[src/rtl/pattern_pkg.sv]
// pattern_pkg: shared definitions for the serial pattern transmitter.
//   - pg_state_t : FSM state encoding (PG_IDLE, PG_SHIFT, PG_PAR, PG_FIN)
//   - PG_PAT_W   : default maximum pattern length in bits
//   - PG_CNT_W   : default width of the repeat-count field
//   - clamp_len  : maps a requested length of 0 or > pat_w onto pat_w
package pattern_pkg;

   localparam int PG_PAT_W = 8;
   localparam int PG_CNT_W = 4;

   typedef enum logic [1:0] {
      PG_IDLE  = 2'd0,
      PG_SHIFT = 2'd1,
      PG_PAR   = 2'd2,
      PG_FIN   = 2'd3
   } pg_state_t;

   function automatic int unsigned clamp_len(input int unsigned len,
                                             input int unsigned pat_w);
      if (len == 0 || len > pat_w)
         return pat_w;
      else
         return len;
   endfunction

endpackage

[src/rtl/pattern_shift.sv]
// pattern_shift: captured pattern word plus a down-counting bit index.
// Optional build macro: PATTERN_GEN_PARITY_EN (keeps a running even parity).
// Ports:
//   clk, rst      clock, asynchronous active-low reset
//   load          capture data/len, point index at bit len-1, clear parity
//   step          consume current bit: fold into parity, move index down
//   restart       start the next frame from the captured word (index = len-1)
//   data, len     pattern word and already-clamped length (used on load)
//   bit_o         captured bit at the current index
//   last          index is at bit 0
//   par_o         XOR of the bits stepped over since load/restart
module pattern_shift #(
   parameter int PAT_W = 8,
   parameter int LEN_W = $clog2(PAT_W + 1)
) (
   input  logic             clk,
   input  logic             rst,
   input  logic             load,
   input  logic             step,
   input  logic             restart,
   input  logic [PAT_W-1:0] data,
   input  logic [LEN_W-1:0] len,
   output logic             bit_o,
   output logic             last,
   output logic             par_o
);

   logic [PAT_W-1:0] data_reg;
   logic [LEN_W-1:0] len_reg;
   logic [LEN_W-1:0] idx_reg;

   always_ff @(posedge clk or negedge rst) begin
      if (!rst) begin
         data_reg <= '0;
         len_reg  <= '0;
         idx_reg  <= '0;
      end else if (load) begin
         data_reg <= data;
         len_reg  <= len;
         idx_reg  <= len - LEN_W'(1);
      end else if (restart) begin
         idx_reg  <= len_reg - LEN_W'(1);
      end else if (step && idx_reg != '0) begin
         // At bit 0 the index holds; the owner restarts it before it could underflow.
         idx_reg  <= idx_reg - LEN_W'(1);
      end
   end

   // Mask-and-reduce avoids a variable part-select with a wider-than-needed index.
   assign bit_o = |(data_reg & (PAT_W'(1) << idx_reg));
   assign last  = (idx_reg == '0);

`ifdef PATTERN_GEN_PARITY_EN
   logic par_reg;

   always_ff @(posedge clk or negedge rst) begin
      if (!rst)
         par_reg <= 1'b0;
      else if (load || restart)
         par_reg <= 1'b0;
      else if (step)
         par_reg <= par_reg ^ bit_o;
   end

   assign par_o = par_reg;
`else
   assign par_o = 1'b0;
`endif

endmodule

[src/rtl/pattern_gen.sv]
// pattern_gen: serial pattern transmitter. Accepts a pattern word on a
// start/ready handshake and sends it MSB-first, one bit per clock, rpt+1 times
// back to back.
// Optional build macro: PATTERN_GEN_PARITY_EN appends an even-parity bit
// after every frame (PG_PAR state).
// Ports:
//   clk, rst    clock, asynchronous active-low reset
//   start       send request, accepted only while ready
//   pat_data    pattern word; the low pat_len bits are sent
//   pat_len     bits per frame; 0 or > PAT_W means PAT_W
//   rpt         extra repetitions (frames = rpt + 1)
//   ready       idle, able to accept
//   out         serial bit (0 whenever out_valid is low)
//   out_valid   out carries a pattern or parity bit
//   busy        from accept through the done cycle
//   done        one-cycle pulse after the last bit
// All outputs are decoded from registered state only.
module pattern_gen
   import pattern_pkg::*;
#(
   parameter int PAT_W = PG_PAT_W,
   parameter int CNT_W = PG_CNT_W,
   parameter int LEN_W = $clog2(PAT_W + 1)
) (
   input  logic             clk,
   input  logic             rst,
   input  logic             start,
   input  logic [PAT_W-1:0] pat_data,
   input  logic [LEN_W-1:0] pat_len,
   input  logic [CNT_W-1:0] rpt,
   output logic             ready,
   output logic             out,
   output logic             out_valid,
   output logic             busy,
   output logic             done
);

   pg_state_t        state_reg;
   logic [CNT_W-1:0] cnt_reg;
   logic [LEN_W-1:0] len_clamped;
   logic             frame_more;
   logic             sh_load;
   logic             sh_step;
   logic             sh_restart;
   logic             sh_bit;
   logic             sh_last;
   logic             sh_par;

   assign len_clamped = LEN_W'(clamp_len(32'(pat_len), 32'(PAT_W)));
   assign frame_more  = (cnt_reg != '0);

   pattern_shift #(
      .PAT_W (PAT_W),
      .LEN_W (LEN_W)
   ) u_shift (
      .clk     (clk),
      .rst     (rst),
      .load    (sh_load),
      .step    (sh_step),
      .restart (sh_restart),
      .data    (pat_data),
      .len     (len_clamped),
      .bit_o   (sh_bit),
      .last    (sh_last),
      .par_o   (sh_par)
   );

   // Shift-register control. Without parity the next frame restarts straight
   // out of the last pattern bit so frames stay gapless; with parity the
   // restart happens in the PAR cycle instead.
   always_comb begin
      sh_load    = 1'b0;
      sh_step    = 1'b0;
      sh_restart = 1'b0;
      case (state_reg)
         PG_IDLE:  sh_load = start;
         PG_SHIFT: begin
`ifdef PATTERN_GEN_PARITY_EN
            sh_step = 1'b1;
`else
            if (sh_last && frame_more)
               sh_restart = 1'b1;
            else
               sh_step = 1'b1;
`endif
         end
         PG_PAR:   sh_restart = frame_more;
         default:  ;
      endcase
   end

   always_ff @(posedge clk or negedge rst) begin
      if (!rst) begin
         state_reg <= PG_IDLE;
         cnt_reg   <= '0;
      end else begin
         case (state_reg)
            PG_IDLE: begin
               if (start) begin
                  cnt_reg   <= rpt;
                  state_reg <= PG_SHIFT;
               end
            end
            PG_SHIFT: begin
               if (sh_last) begin
`ifdef PATTERN_GEN_PARITY_EN
                  state_reg <= PG_PAR;
`else
                  if (frame_more)
                     cnt_reg <= cnt_reg - CNT_W'(1);
                  else
                     state_reg <= PG_FIN;
`endif
               end
            end
`ifdef PATTERN_GEN_PARITY_EN
            PG_PAR: begin
               if (frame_more) begin
                  cnt_reg   <= cnt_reg - CNT_W'(1);
                  state_reg <= PG_SHIFT;
               end else begin
                  state_reg <= PG_FIN;
               end
            end
`endif
            PG_FIN:  state_reg <= PG_IDLE;
            default: state_reg <= PG_IDLE;
         endcase
      end
   end

   assign ready     = (state_reg == PG_IDLE);
   assign busy      = (state_reg != PG_IDLE);
   assign done      = (state_reg == PG_FIN);
   assign out_valid = (state_reg == PG_SHIFT) || (state_reg == PG_PAR);
   assign out       = (state_reg == PG_SHIFT) ? sh_bit :
                      (state_reg == PG_PAR)   ? sh_par : 1'b0;

endmodule

[config.mk]
export PLATFORM = ihp-sg13g2
export DESIGN_NAME = pattern_gen
export DESIGN_NICKNAME = d
export VERILOG_FILES = /design/src/rtl/pattern_pkg.sv /design/src/rtl/pattern_shift.sv /design/src/rtl/pattern_gen.sv
export SDC_FILE = /design/constraint.sdc
export NUM_CORES = 1
export LEC_CHECK = 0
export BUFFER_PORTS_ARGS = -buffer_cell sg13g2_buf_4
export CORE_AREA = 18 18 81 84
export CTS_CLUSTER_SIZE = 4
export DETAILED_ROUTE_END_ITERATION = 6
export DIE_AREA = 0 0 99 102
export PLACE_DENSITY = 0.93
export REMOVE_ABC_BUFFERS = 1
export SYNTH_ARGS = -nofsm -noshare
export SYNTH_HDL_FRONTEND = slang
export SYNTH_SLANG_ARGS = --single-unit
[constraint.sdc]
create_clock -name clk -period 2.8 [get_ports clk]
set_input_delay 0.28 -clock clk [delete_from_list [all_inputs] [get_ports clk]]
set_output_delay 0.28 -clock clk [all_outputs]
set_load 0.01 [all_outputs]
[ihp-sg13g2_excerpts/config.mk]
# Excerpt of ihp-sg13g2/config.mk
# The design's config.mk overrides what is set with ?=.
export DONT_USE_CELLS += \
sg13g2_lgcp_1 \
sg13g2_sighold \
sg13g2_slgcp_1 \
sg13g2_dfrbp_2
export IO_PLACER_V ?= Metal2
export IO_PLACER_H ?= Metal3
export MIN_ROUTING_LAYER    ?= Metal2
export MAX_ROUTING_LAYER    ?= Metal5
[ihp-sg13g2_excerpts/tech.lef]
# Excerpt of ihp-sg13g2/lef/sg13g2_tech.lef
LAYER Metal2
  TYPE ROUTING ;
  DIRECTION VERTICAL ;
  PITCH 0.48 ;
  WIDTH 0.20 ;
END Metal2
LAYER Metal3
  TYPE ROUTING ;
  DIRECTION HORIZONTAL ;
  PITCH 0.42 ;
  WIDTH 0.20 ;
END Metal3
LAYER Metal4
  TYPE ROUTING ;
  DIRECTION VERTICAL ;
  PITCH 0.48 ;
  WIDTH 0.20 ;
END Metal4
LAYER Metal5
  TYPE ROUTING ;
  DIRECTION HORIZONTAL ;
  PITCH 0.42 ;
  WIDTH 0.20 ;
END Metal5
# Excerpt of ihp-sg13g2/lef/sg13g2_stdcell.lef
SITE CoreSite
  CLASS CORE ;
  SIZE 0.48 BY 3.78 ;
END CoreSite
[ihp-sg13g2_excerpts/setRC.tcl]
# Excerpt of ihp-sg13g2/setRC.tcl
# kohm/um and pF/um, for estimates until the routed wires are extracted.
set_layer_rc -layer Metal2 -resistance 2.53519E-03 -capacitance 1.69121E-04
set_layer_rc -layer Metal3 -resistance 1.54329E-03 -capacitance 1.82832E-04
set_layer_rc -layer Metal4 -resistance 6.31424E-04 -capacitance 1.66454E-04
set_layer_rc -layer Metal5 -resistance 6.84051E-04 -capacitance 8.57431E-05
set_wire_rc -signal -resistance 2.07259E-03 -capacitance 1.73072E-04
set_wire_rc -clock -resistance 2.48603E-03 -capacitance 1.44812E-04
[ihp-sg13g2_excerpts/cells.lib]
/* An excerpt, not the whole library; the values are those that the flow read. It holds, for a
   selection of cell families, the type with the most total area after synthesis of run 1. It also
   covers part of the worst setup path after layout of run 1. Delay tables are given for some arcs
   of that path. Of an arc's conditions, only those that set its delay on the path are kept. The
   other tables are samples, cut to their first index points. Other cells, attributes and tables are
   omitted. */
/* ihp-sg13g2/lib/sg13g2_stdcell_typ_1p20V_25C.lib */
library (sg13g2_stdcell_typ_1p20V_25C) {
  delay_model : table_lookup;
  capacitive_load_unit (1,pf);
  leakage_power_unit : "1pW";
  time_unit : "1ns";
  voltage_unit : "1V";
  nom_temperature : 25;
  nom_voltage : 1.2;
  operating_conditions (sg13g2_stdcell_typ_1p20V_25C) {
    process : 1;
    temperature : 25;
    voltage : 1.2;
  }
  power_lut_template (POWER_7x7ds1) {
    variable_1 : input_transition_time;
    variable_2 : total_output_net_capacitance;
  }
  lu_table_template (TIMING_DELAY_7x7ds1) {
    variable_1 : input_net_transition;
    variable_2 : total_output_net_capacitance;
  }
  power_lut_template (passive_POWER_7x1ds1) {
    variable_1 : input_transition_time;
  }
  cell (sg13g2_a21oi_1) {
    area : 9.072;
    cell_leakage_power : 114.477;
    pin (Y) {
      direction : "output";
      function : "!((A1*A2)+B1)";
      max_capacitance : 0.3;
    }
    pin (A1) {
      direction : "input";
      capacitance : 0.00301392;
    }
    pin (A2) {
      direction : "input";
      capacitance : 0.00304949;
    }
    pin (B1) {
      direction : "input";
      capacitance : 0.00287829;
    }
  }
  cell (sg13g2_dfrbpq_1) {
    area : 48.9888;
    cell_leakage_power : 510.516;
    pin (Q) {
      direction : "output";
      function : "IQ";
      max_capacitance : 0.3;
    }
    pin (CLK) {
      direction : "input";
      capacitance : 0.00276968;
      internal_power () {
        rise_power (passive_POWER_7x1ds1) {
          index_1 ("0.0186, 0.0966, 0.174");
          values ( \
            "0.0110468, 0.0106605, 0.0106869" \
          );
        }
      }
    }
    pin (D) {
      direction : "input";
      capacitance : 0.00141962;
    }
    pin (RESET_B) {
      direction : "input";
      capacitance : 0.00508666;
    }
    ff (IQ,IQN) {
      clear : "RESET_B'";
      clocked_on : "CLK";
      next_state : "D";
    }
  }
  cell (sg13g2_inv_1) {
    area : 5.4432;
    cell_leakage_power : 63.0032;
    pin (Y) {
      direction : "output";
      function : "!(A)";
      max_capacitance : 0.3;
    }
    pin (A) {
      direction : "input";
      capacitance : 0.00286745;
    }
  }
  cell (sg13g2_mux2_1) {
    area : 18.144;
    cell_leakage_power : 246.339;
    pin (X) {
      direction : "output";
      function : "(!S*A0)+(S*A1)";
      max_capacitance : 0.3;
      internal_power () {
        related_pin : "S";
        rise_power (POWER_7x7ds1) {
          index_1 ("0.0186, 0.0966, 0.174");
          index_2 ("0.001, 0.0234, 0.039");
          values ( \
            "0.00907677, 0.00945737, 0.00948487", \
            "0.00898543, 0.00934673, 0.00940513", \
            "0.00895423, 0.00924473, 0.00930633" \
          );
        }
      }
    }
    pin (A0) {
      direction : "input";
      capacitance : 0.00278055;
    }
    pin (A1) {
      direction : "input";
      capacitance : 0.00288461;
    }
    pin (S) {
      direction : "input";
      capacitance : 0.00505031;
    }
  }
  cell (sg13g2_mux2_2) {
    area : 19.9584;
    pin (X) {
      direction : "output";
      function : "(!S*A0)+(S*A1)";
      max_capacitance : 0.6;
      timing () {
        related_pin : "S";
        timing_sense : negative_unate;
        timing_type : combinational;
        when : "(A0 * !A1)";
        cell_fall (TIMING_DELAY_7x7ds1) {
          index_1 ("0.0186, 0.0966, 0.174, 0.3294, 0.6408, 1.263, 2.5074");
          index_2 ("0.001, 0.0468, 0.078, 0.1296, 0.216, 0.36, 0.6");
          values ( \
            "0.15996, 0.238554, 0.27659, 0.335951, 0.43254, 0.592519, 0.858846", \
            "0.193317, 0.272163, 0.310003, 0.369416, 0.466192, 0.626262, 0.892759", \
            "0.214624, 0.293276, 0.331283, 0.390525, 0.48729, 0.647503, 0.913652", \
            "0.245266, 0.323874, 0.36169, 0.42102, 0.517797, 0.677954, 0.944068", \
            "0.28999, 0.36845, 0.406695, 0.465923, 0.56268, 0.722743, 0.98889", \
            "0.352524, 0.431608, 0.469421, 0.528779, 0.62552, 0.785975, 1.05203", \
            "0.437078, 0.517357, 0.555379, 0.61486, 0.71183, 0.872073, 1.13843" \
          );
        }
      }
    }
    pin (A0) {
      direction : "input";
      capacitance : 0.00277208;
    }
    pin (A1) {
      direction : "input";
      capacitance : 0.00287527;
    }
    pin (S) {
      direction : "input";
      capacitance : 0.00504218;
    }
  }
  cell (sg13g2_nor4_2) {
    area : 21.7728;
    pin (Y) {
      direction : "output";
      function : "!(A+B+C+D)";
      max_capacitance : 0.6;
      timing () {
        related_pin : "B";
        timing_sense : negative_unate;
        timing_type : combinational;
        cell_rise (TIMING_DELAY_7x7ds1) {
          index_1 ("0.0186, 0.0966, 0.174, 0.3294, 0.6408, 1.263, 2.5074");
          index_2 ("0.001, 0.0468, 0.078, 0.1296, 0.216, 0.36, 0.6");
          values ( \
            "0.106402, 0.381209, 0.565723, 0.870422, 1.38039, 2.23012, 3.64633", \
            "0.131772, 0.407908, 0.592791, 0.898184, 1.40872, 2.25888, 3.6756", \
            "0.148284, 0.429142, 0.614416, 0.91995, 1.43094, 2.28123, 3.69725", \
            "0.171035, 0.469407, 0.655678, 0.961455, 1.47611, 2.32276, 3.73989", \
            "0.198486, 0.541047, 0.735455, 1.04524, 1.55715, 2.40812, 3.82583", \
            "0.229612, 0.652975, 0.869757, 1.19948, 1.724, 2.5772, 3.99471", \
            "0.283305, 0.82364, 1.08197, 1.45514, 2.02385, 2.90841, 4.33699" \
          );
        }
      }
    }
    pin (A) {
      direction : "input";
      capacitance : 0.00575888;
    }
    pin (B) {
      direction : "input";
      capacitance : 0.00571716;
    }
    pin (C) {
      direction : "input";
      capacitance : 0.00567206;
    }
    pin (D) {
      direction : "input";
      capacitance : 0.00553397;
    }
  }
  cell (sg13g2_o21ai_1) {
    area : 9.072;
    cell_leakage_power : 126.64;
    pin (Y) {
      direction : "output";
      function : "!((A1+A2)*B1)";
      max_capacitance : 0.3;
      timing () {
        related_pin : "A2";
        timing_sense : negative_unate;
        timing_type : combinational;
        cell_fall (TIMING_DELAY_7x7ds1) {
          index_1 ("0.0186, 0.0966, 0.174, 0.3294, 0.6408, 1.263, 2.5074");
          index_2 ("0.001, 0.0234, 0.039, 0.0648, 0.108, 0.18, 0.3");
          values ( \
            "0.0393224, 0.133673, 0.19786, 0.304057, 0.481726, 0.777599, 1.27088", \
            "0.0625656, 0.168741, 0.233757, 0.340186, 0.518086, 0.81456, 1.30742", \
            "0.0752713, 0.197652, 0.26575, 0.373535, 0.551716, 0.848064, 1.34173", \
            "0.0903018, 0.244209, 0.320506, 0.435625, 0.617644, 0.914489, 1.40805", \
            "0.105905, 0.314431, 0.408094, 0.540585, 0.739224, 1.04678, 1.54334", \
            "0.119384, 0.412472, 0.536391, 0.703169, 0.938571, 1.28172, 1.80436", \
            "0.127418, 0.532428, 0.707497, 0.935265, 1.23622, 1.65535, 2.25106" \
          );
        }
      }
    }
    pin (A1) {
      direction : "input";
      capacitance : 0.00337155;
    }
    pin (A2) {
      direction : "input";
      capacitance : 0.0033406;
    }
    pin (B1) {
      direction : "input";
      capacitance : 0.00320963;
    }
  }
}
# ---- Word level (Yosys, flattened, before mapping)
# Cells that the tools add are included.
dict set report word_totals {
  register_bits 22
  elab_cells 52
}
dict set report classes {
  shifts 1
  n_reduce_logical 15
  magnitude_cmp 1
  n_addsub 4
  bitwise_logic 1
  n_mux 18
  n_eq_ne 7
}
# operator count
set ops {}
lappend ops {{2-to-1 mux 4 bit} 7}
lappend ops {{subtractor 4 x 1 -> 4 bit (second input constant)} 4}
lappend ops {{AND 8 bit} 1}
lappend ops {{zero test 4 bit} 2}
lappend ops {{inequality test 2 bit (second input constant)} 4}
lappend ops {{case mux 4 bit (2 select lines)} 1}
lappend ops {{nonzero test 4 bit} 2}
lappend ops {{OR reduction 8 bit} 1}
lappend ops {{left shift 1 x 4 -> 8 bit (first input constant)} 1}
lappend ops {{2-to-1 mux 2 bit} 3}
lappend ops {{2-to-1 mux 1 bit} 5}
lappend ops {{== test 2 bit (second input constant)} 2}
lappend ops {{> comparator 4 bit (second input constant)} 1}
lappend ops {{case mux 2 bit (2 select lines)} 1}
lappend ops {{AND reduction 4 bit} 1}
lappend ops {{nonzero test 2 bit} 2}
lappend ops {{AND reduction 3 bit} 1}
lappend ops {{nonzero test 3 bit} 1}
lappend ops {{== test 2 x 1 -> 1 bit (second input constant)} 1}
lappend ops {{logical AND 1 bit} 2}
lappend ops {{zero test 2 bit} 1}
lappend ops {{logical OR 1 bit} 2}
lappend ops {{case mux 1 bit (2 select lines)} 1}

# ---- Depth between registers and ports, before layout
# Gate-level depths: netlist of run 1.
dict set report depth {
  depth_word 8
  ltp_mapped 8
  depth_no_buf 7
}

# ---- Cells and area by module
# From an unflattened synthesis of run 1, not the netlist that was laid out.
dict set report unflattened {
  cells_unflattened 122
  hier_area_um2 2204.4
}
# module area_per_inst_um2 n_inst seq_area_each_um2 cells_per_inst
set modules_own_cells {}
lappend modules_own_cells {pattern_shift 1444.2 1 783.8 66}
lappend modules_own_cells {pattern_gen 760.2 1 293.9 56}

# ---- Worst setup path before layout of run 1
# No wires, ideal clock.
dict set report synth_timing {
  kind {register to register}
  startpoint {register u_shift.idx_reg[1]}
  endpoint {register u_shift.idx_reg[2]}
  period_less_slack_ps 1363
  t_arrival_ps 1238
  t_required_ps 2676
  setup_time_ps 124
  path_slack_ps 1437
  stages_incl_launch_ff 9
  cell_sequence {dfrbpq_1 -> buf_8 -> or4_1 -> a221oi_1 -> buf_2 -> mux2_2 -> nor4_2 -> xor2_1 -> o21ai_1}
}
dict set report synth_via {
  elab_chain_cells 6
  word_cells_on_any_way 13
  cone_classes {add/sub: 1; mux: 7; reduce/logical: 5}
}
# element line
set synth_lines {}
lappend synth_lines {{start: declaration} pattern_shift.sv:30} ;# logic [LEN_W-1:0] idx_reg;
lappend synth_lines {{start signal: assignment} pattern_shift.sv:40} ;# idx_reg <= len - LEN_W'(1);
lappend synth_lines {{start signal: assignment} pattern_shift.sv:42} ;# idx_reg <= len_reg - LEN_W'(1);
lappend synth_lines {{start signal: assignment} pattern_shift.sv:45} ;# idx_reg <= idx_reg - LEN_W'(1);
lappend synth_lines {{branches (longest 6 deep; another with subtractor 4 x 1 -> 4 bit)} n/a}
# Several ways; the timed one is not identified. The select of a mux whose other input is x is not followed.
# A chain may end at the register's enable or synchronous reset.

# ---- Worst setup path after layout of run 1
dict set report layout_timing {
  startpoint {register u_shift.idx_reg[0]}
  endpoint {register u_shift.idx_reg[2]}
}
# The elaborated chain is that of the path after synthesis.

# ---- The excerpt's cells in the synthesized netlist of run 1
# cell_type count area_um2
set synth_cell_usage {}
lappend synth_cell_usage {dfrbpq_1 22 1077.8}
lappend synth_cell_usage {mux2_1 15 272.2}
lappend synth_cell_usage {o21ai_1 10 90.7}
lappend synth_cell_usage {a21oi_1 9 81.6}
lappend synth_cell_usage {inv_1 14 76.2}
lappend synth_cell_usage {nor4_2 1 21.8}
lappend synth_cell_usage {mux2_2 1 20.0}
lappend synth_cell_usage {{types not in the excerpt (22)} 52 594.9}
lappend synth_cell_usage {{all cells} 124 2235.2}

# ---- Worst setup path after layout of run 1, arc by arc
# Extracted parasitics: loads include the wires, and delays are computed at the effective capacitance, not at the whole load.
dict set report layout_path_start {
  kind {register to register}
  launch_clk_at_ns 0.1934
}
# cell_type arc edge_in_out wire_delay_in_ns input_slew_ns fanout output_load_pF cell_delay_ns out_arrival_ns
set layout_path_arcs {}
lappend layout_path_arcs {dfrbpq_1 CLK->Q rise->fall 0.0000 0.0632 7 0.0400 0.2669 0.4603}
lappend layout_path_arcs {or4_1 A->X fall->fall 0.0012 0.1277 1 0.0073 0.2446 0.7061}
lappend layout_path_arcs {a221oi_1 A2->Y fall->rise 0.0001 0.0541 5 0.0375 0.4560 1.1622}
lappend layout_path_arcs {mux2_2 S->X rise->fall 0.0009 0.5152 2 0.0144 0.2948 1.4580}
lappend layout_path_arcs {nor4_2 B->Y fall->rise 0.0002 0.0567 1 0.0071 0.1554 1.6136}
lappend layout_path_arcs {xor2_1 A->X rise->rise 0.0001 0.1229 1 0.0046 0.1384 1.7520}
lappend layout_path_arcs {o21ai_1 A2->Y rise->fall 0.0000 0.0716 1 0.0040 0.0690 1.8211}
dict set report layout_capture {
  t_arrival_ns 1.8212
  t_required_ns 2.8811
  path_slack_ns 1.0600
}

==> metrics.yaml, run 1 <==
start_kind: "flip-flop"
ys.flop_type: "dfrbpq_1"
tightest_slew_ps: 515
taps: 0
routed_wl_um: 4220
fin_cells: 153
seq_area_frac_synth_pct: 48.2
worstPathRequired_ps: 2880
final_area_mm2: 0.00260
first_pass_iters: 4
place.gp.congestion: 0.509
power.density_mw_per_mm2: 481
core_area_mm2: 0.00401
final-setup-viol-count: 0
status: "completed"
grt_max_degree: 9
syn_to_final_growth_pct: 16.3
antenna_found_initial: 0
ys_ff_latch: 22
die_w_um: 99
placed_cells: 146
cp-end-kind: "flip-flop"
syn_avg_cell_area_um2: 18.0
slew-limit-headroom_pct: 79.5
clock_skew_ps: 13.3
r2r-start: "u_shift.idx_reg[0]$_DFFE_PN0P_"
dp_hpwl_um: 3410
detail-route-antenna-nets: 0
insertion_delay_ps: 200
leakage_nw: 104
max_cap_violations: 0
power_mw: 1.25
yosys.area.top_type: "dfrbpq_1"
grt_pass1_wl_um: 6900
ir_drop_v: 0.00296
std_cell_rows: 17
port_buffers: 23
cts.sinks: 22
synthCells: 124
syn-cell-area_mm2: 0.00224
cts_tree: "built"
routedWlPerCell_um: 27.6
synthTopCellsByCount: "22 x dfrbpq_1, 15 x mux2_1, 14 x inv_1"
die_h_um: 102
wl_metal4_um: 273
fin_setup_tns_ps: 0
wl_metal3_um: 1560
largest_reg_flops: 8
min-delay-start: "pat_len[2]"
post_cts_resized: 0
dr_total_vias: 1010
clk_path_buf_depth: 2
worstPathMaxFanout: 7
drv_fanout: 0
avgViaCountPerCell: 6.60
place_area_mm2: 0.00254
min_period_ps: 1740
fin_nets: 172
synth_area_leaders: "dfrbpq_1 48%, mux2_1 12%, o21ai_1 4.1%"
clock.fmax_mhz: 575
drc: 0
synth_top_area_share_pct: 48.2
grt_util_all_layers_pct: 6.28
initial_utilization_pct: 55.7
yosysUniqueCellTypes: 29
post-synth-top-count-cell: "dfrbpq_1"
die_area_mm2: 0.0101
ios: 24
worst_hold_path_type: "input pin to flip-flop"
dr.first_iter.drc_count: 87
holdWs_ps: 257
nFillCells: 202
cts_buffers: 5
holdPathEnd: "u_shift.len_reg[2]$_DFFE_PN0P_"
finalHoldViolCount: 0
hold_depth: 3
crit_type: "flip-flop to flip-flop"
worstReg2RegEnd: "u_shift.idx_reg[2]$_DFFE_PN0P_"
min_period_over_period_pct: 62.1
wl_metal2_um: 2360
grt_pass1_vias: 1016
cts_hold_buf: 0
clk_pin_slew_ps: 70
cts_max_level: 2
n_antenna_cell: 0
maxSlewViolCount: 0
arrival_ps: 1820
regToRegSetupSlack_ps: 1060
synth_warnings: 1
grt_setup_unrepaired: "false"
grt-ovfl-total: 0
r2r_cells: 6
postCtsSetupBuffers: 0
cts_root_buf: "buf_2"
drive_gt1_share_pct: 21.6
[worst max-delay path by stage]
stage | startpoint | end | slack [ps] | cells after the start
floorplan | u_shift.idx_reg[1]$_DFFE_PN0P_ | u_shift.idx_reg[2]$_DFFE_PN0P_ | 1300 | 6
global placement | u_shift.idx_reg[1]$_DFFE_PN0P_ | u_shift.idx_reg[2]$_DFFE_PN0P_ | 1240 | 6
detailed placement | u_shift.idx_reg[0]$_DFFE_PN0P_ | u_shift.idx_reg[2]$_DFFE_PN0P_ | 1100 | 6
CTS | u_shift.idx_reg[0]$_DFFE_PN0P_ | u_shift.idx_reg[2]$_DFFE_PN0P_ | 1070 | 6
global route | u_shift.idx_reg[0]$_DFFE_PN0P_ | u_shift.idx_reg[2]$_DFFE_PN0P_ | 950 | 6
finish | u_shift.idx_reg[0]$_DFFE_PN0P_ | u_shift.idx_reg[2]$_DFFE_PN0P_ | 1060 | 6
[stage by stage]
step | setup slack (ps) | utilization, %
2_1_floorplan | 1300 | -
3_3_place_gp | 1240 | 63.4
3_5_place_dp | 1100 | 63.4
4_1_cts | 1070 | 64.8
5_1_grt | 950 | 64.8
6_report | 1060 | 64.8
[layer usage]
layer   global-route usage (%)  share of wire, %  up-vias
Metal5                       0              0.64        -
Metal4                       0               6.5        3
Metal3                    8.47                37       41
Metal2                    17.6                56      457
Metal1                       -                 -      509
[report_power, final]
part	total, mW	internal, mW	switching [mW]
sequential	0.718	0.628	0.0905
combinational	0.426	0.245	0.181
clock	0.106	0.0379	0.0680
total	1.25	0.910	0.340
[cells in the final DEF, fill, tap and decap left out, types with 3 or more instances in the layout]
cell,instances
a21oi_1,9
a22oi_1,5
and2_1,5
buf_1,4
buf_2,5
buf_4,23
dfrbpq_1,22
inv_1,16
mux2_1,15
nand2_1,4
nor2_1,4
nor2b_1,3
nor3_1,7
o21ai_1,10
[cell families (layout without fill, tap and decap cells)]
logic type | Yosys count | after routing | synth area share [%]
muxes | 18 | 18 | 16.5
buffers and inverters | 19 | 48 | 5.84
and+or+nand+nor | 34 | 34 | 14.9
xor gates and xnor gates | 4 | 4 | 2.60
AOI/OAI and AO/OA | 27 | 27 | 11.9
DFF | 22 | 22 | 48.2
[worst max-delay path, cell delays in order, from the launching register on]
cell and delay, ps:
dfrbpq_1 270, or4_1 240, a221oi_1 460, mux2_2 290, nor4_2 160, xor2_1 140, o21ai_1 70
[final cells by class]
| type | instances | area, um^2 | area share, % |
|---|---|---|---|
| inverter | 14 | 76.2 | 2.93 |
| clock inverter | 2 | 10.9 | 0.419 |
| sequential | 22 | 1080 | 41.5 |
| clock buffer | 5 | 45.4 | 1.74 |
| multi-input combinational | 83 | 1030 | 39.5 |
| timing repair buffer | 27 | 363 | 14.0 |
(Power assumes the default switching activity.)
==> inputs of run 2 (changes only) <==
--- a/config.mk
+++ b/config.mk
@@ -6,11 +6,11 @@
 export NUM_CORES = 1
 export LEC_CHECK = 0
 export BUFFER_PORTS_ARGS = -buffer_cell sg13g2_buf_4
-export CORE_AREA = 18 18 81 84
+export CORE_MARGIN = 18
+export CORE_UTILIZATION = 50
 export CTS_CLUSTER_SIZE = 4
 export DETAILED_ROUTE_END_ITERATION = 6
-export DIE_AREA = 0 0 99 102
-export PLACE_DENSITY = 0.93
+export PLACE_DENSITY = 0.87
 export REMOVE_ABC_BUFFERS = 1
 export SYNTH_ARGS = -nofsm -noshare
 export SYNTH_HDL_FRONTEND = slang
==> constraint.sdc (replaced) <==
create_clock -name clk -period 1.4 [get_ports clk]
set_input_delay 0.14 -clock clk [delete_from_list [all_inputs] [get_ports clk]]
set_output_delay 0.14 -clock clk [all_outputs]
set_load 0.01 [all_outputs]
==> run 2 against run 1 <==
Clock skew decreased by 9.5 ps. Largest power group unchanged. Utilization decreased by 1.2 points. Critical path depth increased by 2. Critical endpoint unchanged.
==> metrics.yaml, run 2 (synthesis gave the netlist of run 1 again) <==
status: "completed"
taps: 0
cts_buffers: 5
crit_buf_inv: 2
syn_to_final_growth_pct: 21.1
clock_skew_ps: 3.87
dr.first_iter.drc_count: 85
fin_nets: 183
cp-end-kind: "flip-flop"
tightest_slew_ps: 229
hold_depth: 2
grt_util_metal3_pct: 7.74
placed_cells: 153
avgViaCountPerCell: 6.19
arrival_ps: 1450
fin_cells: 164
metal4_usage_pct: 0
regToRegSetupSlack_ps: 40
critical_path.top_delay_family: "compound AO/OA/AOI/OAI gates"
leakage_nw: 112
r2r-start: "u_shift.idx_reg[2]$_DFFE_PN0P_"
grt_setup_unrepaired: "true"
die_h_um: 103
routedWlPerCell_um: 25.6
n_antenna_cell: 0
crit_type: "flip-flop to flip-flop"
insertion_delay_ps: 200
layout_commonest_cell: "buf_4"
detail-route-antenna-nets: 0
grt_pass1_vias: 1038
grt-ovfl-total: 0
final-setup-viol-count: 0
cts_tree: "built"
ios: 24
power.density_mw_per_mm2: 949
worst_hold_path_type: "input pin to flip-flop"
cts_root_buf: "buf_2"
first_pass_iters: 4
ir_drop_v: 0.0103
drive_gt1_share_pct: 24.4
start_kind: "flip-flop"
path_cells: "or4_1 > a221oi_1 > buf_2 > buf_1 > mux2_1 > a22oi_1 > xor2_1 > o21ai_1"
grt_max_degree: 9
drv_fanout: 0
cp_slowest_cell: "or4_1"
holdPathEnd: "u_shift.data_reg[6]$_DFFE_PN0P_"
worstPathRequired_ps: 1490
clock.fmax_mhz: 737
worstPathMaxFanout: 5
min_period_ps: 1360
use_metal2_pct: 16.8
initial_utilization_pct: 52.5
finalHoldViolCount: 0
setup_ws_ps: 43.3
min_period_over_period_pct: 96.9
core_area_mm2: 0.00426
die_area_mm2: 0.0106
layout_common_cells: "23 x buf_4, 20 x dfrbpq_1, 16 x inv_1"
place.gp.congestion: 0.521
largest_reg_flops: 8
die_w_um: 103
grt_busiest_layer: "Metal2"
clk_path_buf_depth: 2
dr_total_vias: 1015
dp_hpwl_um: 3270
r2r_cells: 8
worstReg2RegEnd: "u_shift.idx_reg[2]$_DFFE_PN0P_"
grt_util_all_layers_pct: 5.81
std_cell_rows: 17
slew-limit-headroom_pct: 90.9
port_buffers: 23
clk_pin_slew_ps: 70
routed_wl_um: 4200
antenna_found_initial: 0
dp_slack_ps: 33.5
cts_hold_buf: 0
grt_pass1_wl_um: 6620
maxSlewViolCount: 0
max_cap_violations: 0
drc: 0
cts_max_level: 2
min-delay-start: "pat_data[6]"
crit_path_max_incr_delay_ps: 210
cts.sinks: 22
[run 2: cell count changes in the layout (fill, tap and decap cells not counted), sizes merged]
cell and delta:
buf +11
[run 2: stage by stage]
step	TNS [ps]	utilization, %	hold WS, ps	area (um^2)	power (mW)
2_1_floorplan	-104	-	237	2180	2.03
3_3_place_gp	0	61.0	294	2600	2.27
3_5_place_dp	0	61.0	303	2600	2.32
4_1_cts	0	62.4	123	2650	2.53
5_1_grt	-104	63.6	102	2710	2.72
6_report	0	63.6	128	2710	2.57
[run 2: timing repair]
item                                    4_1_cts  5_1_grt
gates resized for setup                       0        4
setup buffers                                 0        4
endpoints found under the setup margin        0        6
[run 2: report_power, final]
| group | switching, mW | total (mW) | internal, mW |
|---|---|---|---|
| sequential | 0.127 | 1.39 | 1.26 |
| clock | 0.133 | 0.209 | 0.0757 |
| combinational | 0.443 | 0.974 | 0.532 |
[run 2: how the worst max path moves through the flow]
stage / to / cells past startpoint / slack [ps] / startpoint
CTS: u_shift.idx_reg[2]$_DFFE_PN0P_ / 7 / 20 / u_shift.idx_reg[1]$_DFFE_PN0P_
detailed placement: u_shift.idx_reg[2]$_DFFE_PN0P_ / 7 / 30 / u_shift.idx_reg[1]$_DFFE_PN0P_
global placement: u_shift.idx_reg[2]$_DFFE_PN0P_ / 7 / 60 / u_shift.idx_reg[1]$_DFFE_PN0P_
global route: u_shift.idx_reg[2]$_DFFE_PN0P_ / 8 / -70 / u_shift.idx_reg[2]$_DFFE_PN0P_
finish: u_shift.idx_reg[2]$_DFFE_PN0P_ / 8 / 40 / u_shift.idx_reg[2]$_DFFE_PN0P_
floorplan: u_shift.idx_reg[2]$_DFFE_PN0P_ / 6 / -100 / u_shift.idx_reg[1]$_DFFE_PN0P_
[run 2: final cells by class]
type	count	area (um^2)
flip-flops and latches	22	1080
clock buffers	5	45.4
clock inverters	2	10.9
inverters	14	76.2
fillers	220	1550
repair buffers	38	448
multi-input cells	83	1050
[run 2: routing by layer]
| layer | up-vias | wire length, um |
|---|---|---|
| Metal3 | 13 | 1650 |
| Metal2 | 472 | 2470 |
| Metal4 | 0 | 88 |
| Metal1 | 530 | - |
| Metal5 | - | 0 |
==> inputs of run 3 (changes only) <==
--- a/config.mk
+++ b/config.mk
@@ -6,8 +6,10 @@
 export NUM_CORES = 1
 export LEC_CHECK = 0
 export BUFFER_PORTS_ARGS = -buffer_cell sg13g2_buf_4
+export CELL_PAD_IN_SITES_DETAIL_PLACEMENT = 1
+export CELL_PAD_IN_SITES_GLOBAL_PLACEMENT = 2
 export CORE_MARGIN = 18
-export CORE_UTILIZATION = 50
+export CORE_UTILIZATION = 34
 export CTS_CLUSTER_SIZE = 4
 export DETAILED_ROUTE_END_ITERATION = 6
 export PLACE_DENSITY = 0.87
==> constraint.sdc (replaced) <==
create_clock -name clk -period 1.4 [get_ports clk]
set_input_delay 0.14 -clock clk [delete_from_list [all_inputs] [get_ports clk]]
set_output_delay 0.14 -clock clk [all_outputs]
set_load 0.02 [all_outputs]
==> run 3 against run 2 <==
Worst setup slack got worse by 15 ps. Critical path depth did not move. Worst hold slack improved by 12 ps. Via count fell by 0.69%. Clock skew rose by 2.4 ps. Combinational power rose by 2%. Total power rose by 3.1%. Wire length rose by 6.7%. Die area rose by 30%. Fmax fell by 1.1%. Critical path type unchanged. Largest cell class unchanged. Largest power group unchanged. Highest routed layer is now Metal5.
==> metrics.yaml, run 3 (synthesis gave the netlist of run 1 again) <==
status: "completed"
insertion_delay_ps: 190
fin_cells: 167
dp_hpwl_um: 3580
port_buffers: 23
placed_cells: 156
worst_hold_path_type: "input pin to flip-flop"
cp_slowest_cell: "or4_1"
worstPathMaxFanout: 5
cts_max_level: 2
worstPathRequired_ps: 1480
cts.sinks: 22
nFillCells: 447
drv_fanout: 0
cts_buffers: 5
largest_reg_flops: 8
r2r-start: "u_shift.idx_reg[2]$_DFFE_PN0P_"
crit_type: "flip-flop to flip-flop"
grt_pass1_wl_um: 7410
crit_path_max_incr_delay_ps: 200
grt_util_all_layers_pct: 4.85
syn_to_final_growth_pct: 22.9
ir_drop_v: 0.00351
std_cell_rows: 21
drc: 0
multi_input_area_mm2: 0.00104
grt_setup_unrepaired: "true"
path_cells: "or4_1 > a221oi_1 > buf_2 > buf_1 > mux2_1 > xnor2_1 > nor3_1 > a21o_1"
ios: 24
first_pass_iters: 4
place.gp.congestion: 0.489
cp-end-kind: "flip-flop"
start_kind: "flip-flop"
regToRegSetupSlack_ps: 30
avgViaCountPerCell: 6.04
slew-limit-headroom_pct: 85.7
dr.first_iter.drc_count: 58
routedWlPerCell_um: 26.8
maxSlewViolCount: 0
cts_root_buf: "buf_4"
min_period_over_period_pct: 98.0
routed_wl_um: 4480
regArea_mm2: 0.00108
clk_pin_slew_ps: 50
grt_pass1_vias: 1089
grt_max_degree: 9
tightest_slew_ps: 359
post-route-util_pct: 42.9
min_period_ps: 1370
clock_skew_ps: 6.24
critical_path.top_delay_family: "simple AND/OR/NAND/NOR gates"
max_cap_violations: 0
cp-startpoint: "u_shift.idx_reg[2]$_DFFE_PN0P_"
clk_path_buf_depth: 2
n_antenna_cell: 0
antenna_found_initial: 0
die_w_um: 117
dr_total_vias: 1008
layout_common_cells: "28 x buf_4, 21 x dfrbpq_1, 16 x inv_1"
core_area_mm2: 0.00640
detail-route-antenna-nets: 0
grt-ovfl-total: 0
fin_nets: 186
initial_utilization_pct: 34.9
holdWs_ps: 140
drive_gt1_share_pct: 22.8
power.density_mw_per_mm2: 964
arrival_ps: 1450
layout_commonest_cell: "buf_4"
taps: 0
crit_buf_inv: 2
clock.fmax_mhz: 729
min-delay-start: "pat_data[3]"
final-setup-viol-count: 0
leakage_nw: 229
die_area_mm2: 0.0137
finalHoldViolCount: 0
die_h_um: 117
cts_tree: "built"
-- run 3: final cells by class --
| cell class | count | share of cell area (%) |
|---|---|---|
| Sequential cell | 22 | 39.3 |
| Timing Repair Buffer | 41 | 17.1 |
| Clock inverter | 2 | 0.396 |
| Inverter | 14 | 2.77 |
| Clock buffer | 5 | 2.64 |
| Multi-Input combinational cell | 83 | 37.8 |
-- run 3: final timing paths --
path / endpoint / depth (start not counted)
worst max-delay path: u_shift.idx_reg[3]$_DFFE_PN0P_ / 8
worst min-delay path: u_shift.data_reg[3]$_DFFE_PN0P_ / 2
worst max register to register: u_shift.idx_reg[3]$_DFFE_PN0P_ / 8
worst min register to register: u_shift.len_reg[3]$_DFFE_PN0P_ / 2
max in group asynchronous: cnt_reg[3]$_DFFE_PN0P_ / 2
min in group asynchronous: u_shift.data_reg[0]$_DFFE_PN0P_ / 1
-- run 3: repair_timing --
action	CTS	global route
setup endpoints to repair	1	5
hold endpoints to repair	0	0
hold buffers	0	0
pin swaps	0	6
setup buffers	2	2
resized for setup	0	2
-- run 3: through the flow --
stage / setup TNS [ps] / instance area, um^2 / setup WS, ps / total power, mW
after floorplan: -104 / 2180 / -100 / 2.04
after global placement: 0 / 2620 / 46.2 / 2.31
after detailed placement: 0 / 2620 / 4.64 / 2.35
after CTS: 0 / 2720 / 8.61 / 2.64
after global routing: -161 / 2750 / -70.1 / 2.82
final: 0 / 2750 / 28.6 / 2.65
-- run 3: power by group --
group | switching [mW] | internal, mW | total [mW]
Sequential | 0.115 | 1.26 | 1.38
Combinational | 0.461 | 0.532 | 0.992
Clock | 0.145 | 0.136 | 0.281
-- run 3: routing by layer --
layer   global-route usage, %  vias to the layer above  wire length [um]
Metal1                      -                      539                 -
Metal2                   12.9                      462              2570
Metal3                   7.25                        5              1900
Metal4                      0                        2                 8
Metal5                      0                        -                 3
-- run 3: worst register-to-register path, stage by stage (launching register included) --
cell      delay, ps
dfrbpq_1        180
or4_1           200
a221oi_1        150
buf_2           150
buf_1            90
mux2_1          170
xnor2_1         110
nor3_1          110
a21o_1          100
